`src/rtl/uart_tx_arbiter.sv`:
```
// uart_tx_arbiter: round-robin owner of one shared UART transmit engine.
// Packets keep the grant until LAST; a watchdog clears stalled owners.
module uart_tx_arbiter #(
  parameter int N_REQ   = 2,
  parameter int TIMEOUT = 1023
) (
  input  logic               CLK50M,
  input  logic               RST_N,
  input  logic [N_REQ-1:0]   REQ_VALID,
  input  logic [8*N_REQ-1:0] REQ_DATA,
  input  logic [N_REQ-1:0]   REQ_LAST,
  output logic [N_REQ-1:0]   REQ_READY,
  output logic [N_REQ-1:0]   GRANT,
  output logic               TX_START,
  output logic [7:0]         TX_DATA,
  input  logic               TX_BUSY,
  input  logic               TX_DONE,
  output logic               TIMEOUT_ERR
);
  localparam int IW = $clog2(N_REQ);
  localparam int WW = $clog2(TIMEOUT + 1);
  localparam logic [N_REQ-1:0] ONE = N_REQ'(1);

  typedef enum logic [1:0] {
    IDLE, LOAD, SEND, WAIT
  } state_t;

  state_t           state, state_n;
  logic [IW-1:0]    ptr, ptr_n;
  logic [IW-1:0]    own, own_n;
  logic [IW-1:0]    pick;
  logic             last_q, last_n;
  logic [WW-1:0]    wd, wd_n;
  logic [N_REQ-1:0] grant_n;
  logic             start_n;
  logic             err_n;
  logic [7:0]       data_n;
  logic             found;
  logic             hs;
  logic             wd_lim;

  // first valid requester after the last owner, wrapping
  always_comb begin
    int idx;
    pick  = ptr;
    found = 1'b0;
    for (int k = 1; k <= N_REQ; k++) begin
      idx = (int'(ptr) + k) % N_REQ;
      if (!found && REQ_VALID[IW'(idx)]) begin
        pick  = IW'(idx);
        found = 1'b1;
      end
    end
  end

  assign REQ_READY = (state == LOAD && !TX_BUSY)
                   ? (ONE << own) : '0;
  assign hs     = (state == LOAD) && !TX_BUSY
                && REQ_VALID[own];
  assign wd_lim = (wd == WW'(TIMEOUT - 1));

  always_comb begin
    state_n = state;
    ptr_n   = ptr;
    own_n   = own;
    last_n  = last_q;
    wd_n    = wd;
    grant_n = GRANT;
    start_n = 1'b0;
    data_n  = TX_DATA;
    err_n   = TIMEOUT_ERR;
    unique case (state)
      IDLE: begin
        if (found) begin
          own_n   = pick;
          grant_n = ONE << pick;
          wd_n    = '0;
          state_n = LOAD;
        end
      end
      LOAD: begin
        if (hs) begin
          data_n  = REQ_DATA[{own, 3'b000} +: 8];
          last_n  = REQ_LAST[own];
          start_n = 1'b1;
          state_n = SEND;
        end else if (wd_lim) begin
          err_n   = 1'b1;
          ptr_n   = own;
          grant_n = '0;
          state_n = IDLE;
        end else begin
          wd_n = wd + WW'(1);
        end
      end
      SEND: begin
        wd_n    = '0;
        state_n = WAIT;
      end
      WAIT: begin
        // a done on the limit cycle still counts as success
        if (TX_DONE) begin
          if (last_q) begin
            ptr_n   = own;
            grant_n = '0;
            state_n = IDLE;
          end else begin
            wd_n    = '0;
            state_n = LOAD;
          end
        end else if (wd_lim) begin
          err_n   = 1'b1;
          ptr_n   = own;
          grant_n = '0;
          state_n = IDLE;
        end else begin
          wd_n = wd + WW'(1);
        end
      end
      default: state_n = IDLE;
    endcase
  end

  always_ff @(posedge CLK50M or negedge RST_N) begin
    if (!RST_N) begin
      state       <= IDLE;
      ptr         <= IW'(N_REQ - 1);
      own         <= '0;
      last_q      <= 1'b0;
      wd          <= '0;
      GRANT       <= '0;
      TX_START    <= 1'b0;
      TX_DATA     <= 8'h00;
      TIMEOUT_ERR <= 1'b0;
    end else begin
      state       <= state_n;
      ptr         <= ptr_n;
      own         <= own_n;
      last_q      <= last_n;
      wd          <= wd_n;
      GRANT       <= grant_n;
      TX_START    <= start_n;
      TX_DATA     <= data_n;
      TIMEOUT_ERR <= err_n;
    end
  end

endmodule

```
`config.mk`:
```
export PLATFORM = asap7
export DESIGN_NAME = uart_tx_arbiter
export DESIGN_NICKNAME = d
export VERILOG_FILES = /design/src/rtl/uart_tx_arbiter.sv
export SDC_FILE = /design/constraint.sdc
export NUM_CORES = 1
export LEC_CHECK = 0
export ABC_CLOCK_PERIOD_IN_PS = 775
export BUFFER_PORTS_ARGS = -buffer_cell BUFx2_ASAP7_75t_R
export CAP_MARGIN = 20
export CORE_MARGIN = 2
export CORE_UTILIZATION = 45
export CORNER = TC
export CTS_CLUSTER_DIAMETER = 15
export DETAILED_ROUTE_END_ITERATION = 8
export PLACE_DENSITY_LB_ADDON = 0.15
export SYNTH_ARGS = -nofsm -noshare
export SYNTH_HDL_FRONTEND = slang
export SYNTH_SLANG_ARGS = --single-unit
```
`constraint.sdc`:
```
# times in ps, capacitances in fF
create_clock -name CLK50M -period 775 [get_ports CLK50M]
set_clock_uncertainty 20 [all_clocks]
set_input_delay 38.75 -clock CLK50M [delete_from_list [all_inputs] [get_ports CLK50M]]
set_output_delay 38.75 -clock CLK50M [all_outputs]
set_load 5 [all_outputs]
```
; Yosys cells after proc, flatten, opt, wreduce, memory -nomap -nowiden
; Cells that the tools add are included.
[op_classes]
n_reduce_logical = 14
n_addsub = 3
n_shift = 3
n_mux = 42
n_lt_le_gt_ge = 3
n_eq_ne = 9
[op_table]
columns = cell, count
row1 = two-way mux 10 bit, 5
row2 = case mux 10 bit (4 select lines), 1
row3 = two-way mux 1 bit, 22
row4 = two-way mux 2 bit, 10
row5 = indexed part select 16 x 5 -> 8 bit, 1
row6 = adder 10 x 1 -> 10 bit (second input constant), 1
row7 = == test 10 bit (second input constant), 1
row8 = AND reduction 3 bit, 3
row9 = case mux 2 bit (4 select lines), 1
row10 = less-than comparator 1 x 3 -> 1 bit (second input constant), 2
row11 = inequality test 2 bit (second input constant), 3
row12 = inequality test 3 bit (second input constant), 2
row13 = case mux 2 bit (3 select lines), 1
row14 = == test 2 bit (second input constant), 2
row15 = case mux 1 bit (2 select lines), 2
row16 = AND reduction 2 bit, 2
row17 = AND reduction 4 bit, 1
row18 = << shifter 1 x 1 -> 2 bit (first input constant), 2
row19 = logical AND 1 bit, 3
row20 = nonzero test 3 bit, 1
row21 = adder 1 bit (second input constant), 2
row22 = == test 2 x 1 -> 1 bit (second input constant), 1
row23 = logical NOT 1 bit, 2
row24 = logical NOT 2 bit, 1
row25 = 2 further kinds, 2
[word_totals]
reg_bits = 27
output_inout_bits = 14

; Depth between registers and ports, before layout
; Gate-level depths: netlist of the first run.
[logic_depth]
depth_word = 11
mapped_depth = 7
depth_no_buf = 5

; Worst setup path after synthesis of the first run
; OpenSTA, ideal clock, no wires.
[synth_timing]
path_kind = register to register
start = register wd[2]
end = register GRANT[0]
n_path_buf = 0
arrival_time_ps = 252.9
setup_time_ps = 8.7
path_slack_ps = 493.4
path_stages_with_launch = 5
required_ps = 746.3
path_cell_list = DFFASRHQNx1 OR4x2 OR4x2 AO222x2 AO32x1
[synth_between]
elab_chain_cells = 4
[synth_rtl]
columns = item, line_no
row1 = "start, declared", 33  ; logic [WW-1:0] wd, wd_n;
row2 = "start signal, assigned", 140  ; wd <= wd_n;
row3 = == test 10 bit (*), 60  ; assign wd_lim = (wd == WW'(TIMEOUT - 1));
row4 = two-way mux 2 bit (*), -
row5 = "two-way mux 2 bit, on equally long branches", -
row6 = case mux 2 bit (3 select lines) (*), -
row7 = "end signal, assigned", 141  ; GRANT <= grant_n;
row8 = "end, declared", 13  ; output logic [N_REQ-1:0] GRANT,
; Every way passes the cells marked *; elsewhere a longest branch is shown, timed or not. The select of a mux whose other input is x is not followed.
; A chain may end at the register's enable or synchronous reset.

; Worst setup path after layout of the first run
[layout_timing]
start = register own
end = register TX_DATA[5]
[layout_between]
elab_chain_cells = 4
[layout_rtl]
columns = item, line_no
row1 = "start, declared", 30  ; logic [IW-1:0] own, own_n;
row2 = "start signal, assigned", 138  ; own <= own_n;
row3 = branches (longest 4 deep; another with indexed part select 16 x 5 -> 8 bit), -
row4 = "end signal, assigned", 143  ; TX_DATA <= data_n;
row5 = "end, declared", 15  ; output logic [7:0] TX_DATA,
; Parallel ways; which one is timed is not known. The select of a mux whose other input is x is not followed.

==> results of run 1 <==
[cells in the mapped netlist, drive strengths merged]
cell type	n
INV	35
DFFASRHQN	27
AO21	15
OR3	15
AND2	14
AO32	11
BUF	11
OA21	11
AO221	10
NOR2	6
OR4	6
OR2	5
OA211	4
NAND2	3
AND3	2
AO211	1
AO222	1
AO22	1
AO31	1
AOI211	1
AOI21	1
AOI22	1
OAI21	1
TIEHI	1
[cells by family after synthesis]
logic type      Yosys count  synth area share (%)
flops                    27                 42.19
compound gates           59                 28.73
other cells               1                0.1803
buf+inv                  46                 9.675
simple gates             51                 19.23
[flip-flops by register name, indices dropped and copies added, names as in the netlist]
name	flops
TX_DATA	8
GRANT	2
TX_START	1
wd	10
own	1
TIMEOUT_ERR	1
state	2
last_q	1
ptr	1
[through the flow]
step | std cells | instance area, µm² | total power (µW) | utilization, %
after global routing | 298 | 29.66 | 223.2 | 57.95
after CTS | 298 | 29.66 | 215.5 | 57.95
after global placement | 288 | 28.80 | 193.7 | 56.27
after detailed placement | 288 | 28.80 | 194.1 | 56.27
final | 298 | 29.66 | 215.1 | 57.95
after floorplan | 210 | 25.40 | 177.0 | -
[layer usage]
layer	wire length, µm	global-route usage [%]	share of wire (%)	vias to the layer above
M1	-	-	-	743
M2	189	10.43	36	1031
M3	258	10.24	49	121
M4	54	2.073	10	30
M5	21	1.508	4.0	0
M6	0	0	0	0
M7	0	0	0	-
[worst paths after layout]
kind,from,to,slack (ps),cells past startpoint
setup reg to reg,own,TX_DATA[5],374,5
max in group asynchronous,RST_N,GRANT[0],663,5
hold / removal,TX_DONE,TIMEOUT_ERR,10,4
setup / recovery,own,TX_DATA[5],374,5
hold reg to reg,TIMEOUT_ERR,TIMEOUT_ERR,35,1
min in group asynchronous,RST_N,ptr,10,5
[power by group]
| group | switching (µW) | internal (µW) | total [µW] |
|---|---|---|---|
| logic | 66.6 | 55.6 | 122 |
| clock network | 12.1 | 9.43 | 21.5 |
| registers | 14.1 | 57.2 | 71.3 |
| total | 92.7 | 122 | 215 |
[layout make-up]
cell class / count / share of cell area (%)
multi-input combinational: 110 / 39.23
sequential: 27 / 34.51
timing repair buffer: 43 / 10.57
inverter: 35 / 5.162
tap: 52 / 5.113
tie: 27 / 3.982
clock buffer: 4 / 1.426
[worst reg2reg max path: cells and delay by family, from the launching register on]
kind | cells | stage delay [ps]
AO/OA/AOI/OAI | 2 | 101
flip-flops | 1 | 101
AND/OR/NAND/NOR | 1 | 47
buffers and inverters | 2 | 121
==> flow_summary.yaml, run 1 <==
clock_tree:
  cts_tree: "done"
  cts_root_buf: "BUFx2"
  htree_num_levels: 1
  cts.sinks: 27
  clk_pin_slew_ps: 45
  cts-buffers-inserted: 3
  clock_path_buffers: 2
  holdBufCountCts: 6
  clk_latency_ps: 52
  cts_setup_buffers: 0
  ctsResizeCount: 0
global_route:
  grt_overflow: 0
  first_global_vias: 1821
  grt_pass1_wl_um: 841
  grt_start_max_net_pins: 27
  track_usage_pct: 4.999
layout:
  nets: 271
  layout_commonest_cell: "BUFx2"
  regArea_um2: 10.24
  layout_common_cells: "46 x BUFx2, 35 x INVx1, 27 x DFFASRHQNx1, 27 x TIEHIx1"
  multi_input_comb_area_um2: 11.63
  nFillCells: 286
  area.growth.synth_to_final_pct: 22.24
  n_antenna_cell: 0
  drive_gt1_share_pct: 34.96
sta:
  setup_ws_ps: 373.8
  final.setup.tns_ps: 0
  whs_ps: 10.29
  slew_headroom_pct: 64.42
  grt_setup_unrepaired: "false"
  tightest_slew_ps: 113.9
  max_freq_ghz: 2.492
  min_period_ps: 401.2
  maxSlewViolCount: 0
  finalHoldViolations: 0
  fin_crit_sh_pct: 51.77
  setup_violations: 0
die:
  rows: 26
  io_pins: 38
  die-area_um2: 128.6
  die_x_um: 11.34
  die_h_um: 11.34
  initial_core_util_pct: 47.41
  core_area_um2: 51.18
setup_path:
  crit_fanout: 14
  crit_arrival_ps: 422
  crit_slowest_cell: "DFFASRHQNx1"
  crit_chain: "INVx1 -> AO21x1 -> NAND2x1 -> INVx1 -> OA21x2"
  crit_top_cell: "INVx1"
  cp_slowest_stage_delay_ps: 101
  worst-setup-path-type: "flip-flop to flip-flop"
  critPathTopFamily: "buffers and inverters"
  crit_required_ps: 796
  crit_buf_inv: 2
  end_kind: "flip-flop"
  cp-start-kind: "flip-flop"
pwr:
  pwr_density_cell_nw_per_um2: 7252
  cellLeakagePower_uw: 0.01923
  peakVddDrop_mv: 1.288
route:
  viasPerCell: 6.460
  wl_per_cell_um: 1.758
  detail-route-antenna-nets: 0
  drt-initial-drc-count: 71
  route.vias.total: 1925
  drt_wl_total_um: 524
  remaining_drc_errors: 0
  drt_pass1_iterations: 4
synth:
  synth.cell_area_um2: 24.26
  syn_avg_cell_area_um2: 0.1319
  netlist_top_cells_area: "DFFASRHQNx1 42%, INVx1 6.3%, AO221x1 6.0%"
  yosysSeqAreaShare_pct: 42.19
  yosysUniqueCellTypes: 27
  synth_top_area_share_pct: 42.19
  syn_inst: 184
  synth_area_leader_cell: "DFFASRHQNx1"
  ys_ff_latch: 27
  yosysWarnings: 1
flow_run:
  maxCapViolations: 0
place:
  gp_congestion: 0.5561
  hpwlAfterDp_um: 404.4
  io_buffer_count: 37
  place_ws_ps: 383.8
run_status:
  status: "complete, no violations"
hold_path:
  hold_path.class: "input port to flip-flop"
No activity file was read; power rests on OpenSTA's default activity.
==> run 2, diff against run 1 <==
ABC_CLOCK_PERIOD_IN_PS = 360   (was 775)
clock period = 360 ps   (was 775 ps; I/O delays follow)
==> flow_summary.yaml, run 2 (synthesis gave the netlist of run 1 again) <==
route:
  drt_wl_total_um: 524
  remaining_drc_errors: 0
  viasPerCell: 6.258
  detail-route-antenna-nets: 0
  drt_pass1_iterations: 4
  route.vias.total: 1940
  wl_per_cell_um: 1.690
  drt-initial-drc-count: 55
clock_tree:
  clock_path_buffers: 2
  cts.sinks: 27
  ctsResizeCount: 0
  clk_latency_ps: 51
  cts_tree: "done"
  cts_root_buf: "BUFx2"
  clk_pin_slew_ps: 45
  htree_num_levels: 1
  cts_setup_buffers: 0
  cts-buffers-inserted: 3
pwr:
  peakVddDrop_mv: 3.524
  cellLeakagePower_uw: 0.02024
  pwr_density_cell_nw_per_um2: 15450
die:
  die_h_um: 11.34
  initial_core_util_pct: 47.41
  io_pins: 38
  rows: 26
  die-area_um2: 128.6
  die_x_um: 11.34
  core_area_um2: 51.18
setup_path:
  worstSetupStartpoint: "state[0]"
  ff2ff_setup_slack_ps: 43
  crit_chain: "INVx1 -> AND3x1 -> BUFx3 -> AND2x2 -> BUFx2"
  crit_fanout: 10
  cp-start-kind: "flip-flop"
  cp_slowest_stage_delay_ps: 84
  crit_slowest_cell: "DFFASRHQNx1"
  worst-setup-path-type: "flip-flop to output pin"
  reg2reg_to: "TX_DATA[6]"
  end_kind: "output pin"
  regToRegStartpoint: "state[0]"
  crit_required_ps: 322
  worstRegToRegCells: 5
  crit_arrival_ps: 293
layout:
  fin_util_pct: 59.77
  layout_commonest_cell: "BUFx2"
  n_antenna_cell: 0
  drive_gt1_share_pct: 37.98
  top_register: "wd"
  largest_reg_flops: 10
  reg.largest.list: "wd x10, TX_DATA x8"
  layout_common_cells: "54 x BUFx2, 35 x INVx1, 27 x DFFASRHQNx1, 27 x TIEHIx1"
  nFillCells: 315
  area.growth.synth_to_final_pct: 26.08
  multi_input_comb_area_um2: 11.63
  nets: 283
  regArea_um2: 10.24
hold_path:
  whs_endpoint: "TX_DATA[6]"
  min_path_cells: 4
  min-delay-start: "REQ_DATA[14]"
  hold_path.class: "input port to flip-flop"
place:
  io_buffer_count: 37
  gp_congestion: 0.5498
  hpwlAfterDp_um: 394.2
sta:
  slew_headroom_pct: 63.51
  max_freq_ghz: 3.018
  min_period_ps: 331.4
  setup_violations: 0
  tightest_slew_ps: 116.8
  maxSlewViolCount: 0
  final.setup.tns_ps: 0
  finalHoldViolations: 0
  fin_crit_sh_pct: 92.04
  grt_setup_unrepaired: "false"
global_route:
  track_usage_pct: 4.987
  grt_overflow: 0
  grt_pass1_wl_um: 835
  first_global_vias: 1790
  grt_start_max_net_pins: 28
run_status:
  status: "complete, no violations"
flow_run:
  maxCapViolations: 0
-- run 2: cell types whose count changed in the layout (fill, tap and decap cells not counted) --
cell | previous run | this run
BUFx2 | 46 | 54
BUFx3 | 0 | 4
-- run 2: report_power, final --
group	leakage, µW	switching (µW)	internal (µW)
Sequential	0.00455	25.5	123
Clock	0.000512	25.9	20.3
Combinational	0.0152	150	127
Total	0.0202	202	271
-- run 2: critical path, delay by kind of cell, from the launching register on --
family | cells | cell delay (ps)
AND/OR/NAND/NOR | 2 | 72
buffers and inverters | 3 | 84
flip-flops | 1 | 84
-- run 2: stage by stage --
step	instance area [µm²]	setup WS (ps)	hold slack, ps	instances	power (µW)
after floorplan	25.40	78.38	-28.67	210	381.0
after global routing	30.59	16.64	0.4146	310	491.7
after CTS	30.37	28.42	0.5897	307	474.1
after detailed placement	29.15	43.40	21.38	292	427.1
final	30.59	28.64	2.141	310	472.6
after global placement	29.15	49.48	21.14	292	426.5
-- run 2: worst max-delay path by stage --
stage,to,cells past startpoint
4_1_cts,REQ_READY[1],5
3_3_place_gp,TX_DATA[0],5
5_1_grt,REQ_READY[1],5
6_report,REQ_READY[1],5
2_1_floorplan,GRANT[0],4
3_5_place_dp,TX_DATA[6],5
-- run 2: timing repair --
| action | CTS | global route |
|---|---|---|
| hold buffers | 11 | 3 |
| endpoints found under the setup margin | 0 | 0 |
| endpoints found under the hold margin | 38 | 3 |
-- run 2: routing by layer --
layer / vias up / routed length (µm) / track usage [%] / part of all wire, %
M6: 0 / 0 / 0 / 0
M2: 1030 / 180 / 10.33 / 34
M5: 0 / 35 / 2.000 / 6.7
M3: 115 / 256 / 10.12 / 49
M1: 767 / - / - / -
M4: 28 / 52 / 1.786 / 9.9
M7: - / 0 / 0 / 0
-- run 2: final cells by class --
type                            instances  share of cell area, %
Multi-Input combinational cell        110                  38.04
Sequential cell                        27                  33.46
Timing Repair Buffer                   55                  13.30
Inverter                               35                  5.005
Tap cell                               52                  4.957
Tie cell                               27                  3.861
Clock buffer                            4                  1.382
==> run 3, diff against run 2 <==
ABC_CLOCK_PERIOD_IN_PS = 330   (was 360)
clock period = 330 ps   (was 360 ps; I/O delays follow)
==> flow_summary.yaml, run 3 (synthesis gave the netlist of run 1 again) <==
clock_tree:
  clock_path_buffers: 2
  cts_setup_buffers: 0
  clk_latency_ps: 52
  clk_pin_slew_ps: 47
  htree_num_levels: 1
  ctsResizeCount: 0
  cts.sinks: 27
  cts_tree: "done"
  cts_root_buf: "BUFx2"
  holdBufCountCts: 15
  cts-buffers-inserted: 3
route:
  drt_pass1_iterations: 4
  wl_per_cell_um: 1.674
  remaining_drc_errors: 0
  viasPerCell: 6.342
  route.vias.total: 1985
  drt_wl_total_um: 524
  detail-route-antenna-nets: 0
  drt-initial-drc-count: 93
layout:
  multi_input_comb_area_um2: 11.63
  final_area_um2: 30.82
  reg.largest.list: "wd x10, TX_DATA x8"
  fin_util_pct: 60.23
  drive_gt1_share_pct: 38.70
  regArea_um2: 10.24
  post_layout_nonfiller_instances: 313
  nFillCells: 297
  n_antenna_cell: 0
  area.growth.synth_to_final_pct: 27.04
  nets: 286
  top_register: "wd"
  largest_reg_flops: 10
  layout_common_cells: "56 x BUFx2, 35 x INVx1, 27 x DFFASRHQNx1, 27 x TIEHIx1"
  layout_commonest_cell: "BUFx2"
sta:
  setup_violations: 0
  final.setup.tns_ps: 0
  slew_headroom_pct: 62.65
  grt_setup_unrepaired: "false"
  fin_crit_sh_pct: 92.55
  finalHoldViolations: 0
  tightest_slew_ps: 119.5
  setup_ws_ps: 24.60
  maxSlewViolCount: 0
  min_period_ps: 305.4
  max_freq_ghz: 3.274
global_route:
  first_global_vias: 1796
  grt_start_max_net_pins: 28
  track_usage_pct: 5.087
  grt_pass1_wl_um: 853
  grt_overflow: 0
place:
  dpl.cell_count: 293
  hpwlAfterDp_um: 393.1
  place_ws_ps: 27.53
  gp_congestion: 0.5517
  placedInstanceArea_um2: 29.23
  io_buffer_count: 37
die:
  die_x_um: 11.34
  initial_core_util_pct: 47.41
  rows: 26
  io_pins: 38
  core_area_um2: 51.18
  die_h_um: 11.34
  die-area_um2: 128.6
setup_path:
  crit_chain: "AND3x1 -> NAND2x1 -> INVx1 -> OA21x2"
  cp_slowest_stage_delay_ps: 85
  critPathTopFamily: "simple AND/OR/NAND/NOR gates"
  end_kind: "flip-flop"
  worstSetupStartpoint: "state[1]"
  crit_required_ps: 350
  regToRegStartpoint: "state[1]"
  worst-setup-path-type: "flip-flop to flip-flop"
  reg2reg_to: "TX_DATA[0]"
  ff2ff_setup_slack_ps: 25
  crit_buf_inv: 1
  crit_fanout: 11
  crit_arrival_ps: 325
  crit_slowest_cell: "DFFASRHQNx1"
  cp-start-kind: "flip-flop"
  worstRegToRegCells: 4
flow_run:
  maxCapViolations: 0
pwr:
  pwr_density_cell_nw_per_um2: 16810
  peakVddDrop_mv: 3.383
  cellLeakagePower_uw: 0.02048
hold_path:
  hold_path.class: "input port to async pin"
run_status:
  status: "complete, no violations"
## run 3: cell types whose count changed in the layout (fill, tap and decap cells not counted)
cell   change
BUFx3      +1
BUFx2      +2
## run 3: worst max-delay path by stage
| stage | cells past startpoint | endpoint |
|---|---|---|
| after global routing | 4 | TX_DATA[0] |
| after floorplan | 4 | GRANT[0] |
| after CTS | 4 | TX_DATA[0] |
| after global placement | 4 | last_q |
| after detailed placement | 4 | TX_DATA[0] |
| final | 4 | TX_DATA[0] |
## run 3: routing by layer
layer  vias to the layer above  global-route usage [%]  routed length, µm
M1                         773                       -                  -
M2                        1072                   10.90                193
M3                         108                   9.971                252
M4                          32                   1.818                 45
M5                           0                   2.098                 33
M6                           0                       0                  0
M7                           -                       0                  0
## run 3: metrics by stage
step                total power [µW]  hold WS, ps
detailed placement             467.7        20.20
global route                   537.9        3.474
finish                         518.0        2.138
global placement               467.4        20.96
CTS                            519.6        1.007
floorplan                      415.6       -30.17
## run 3: area by class of cell
class	count	area share (%)
clock buffer	4	1.372
inverter	35	4.967
multi-input combinational	110	37.75
sequential	27	33.21
tap	52	4.920
tie	27	3.832
timing repair buffer	58	13.95
## run 3: power by group
| group | internal, µW | switching (µW) | total [µW] |
|---|---|---|---|
| combinational | 141 | 165 | 306 |
| clock | 22.2 | 28.8 | 50.9 |
| sequential | 134 | 26.7 | 161 |
## run 3: tightest hold or removal path: stages
cell and delay [ps]:
BUFx2 13, BUFx2 15, BUFx2 16, BUFx2 55
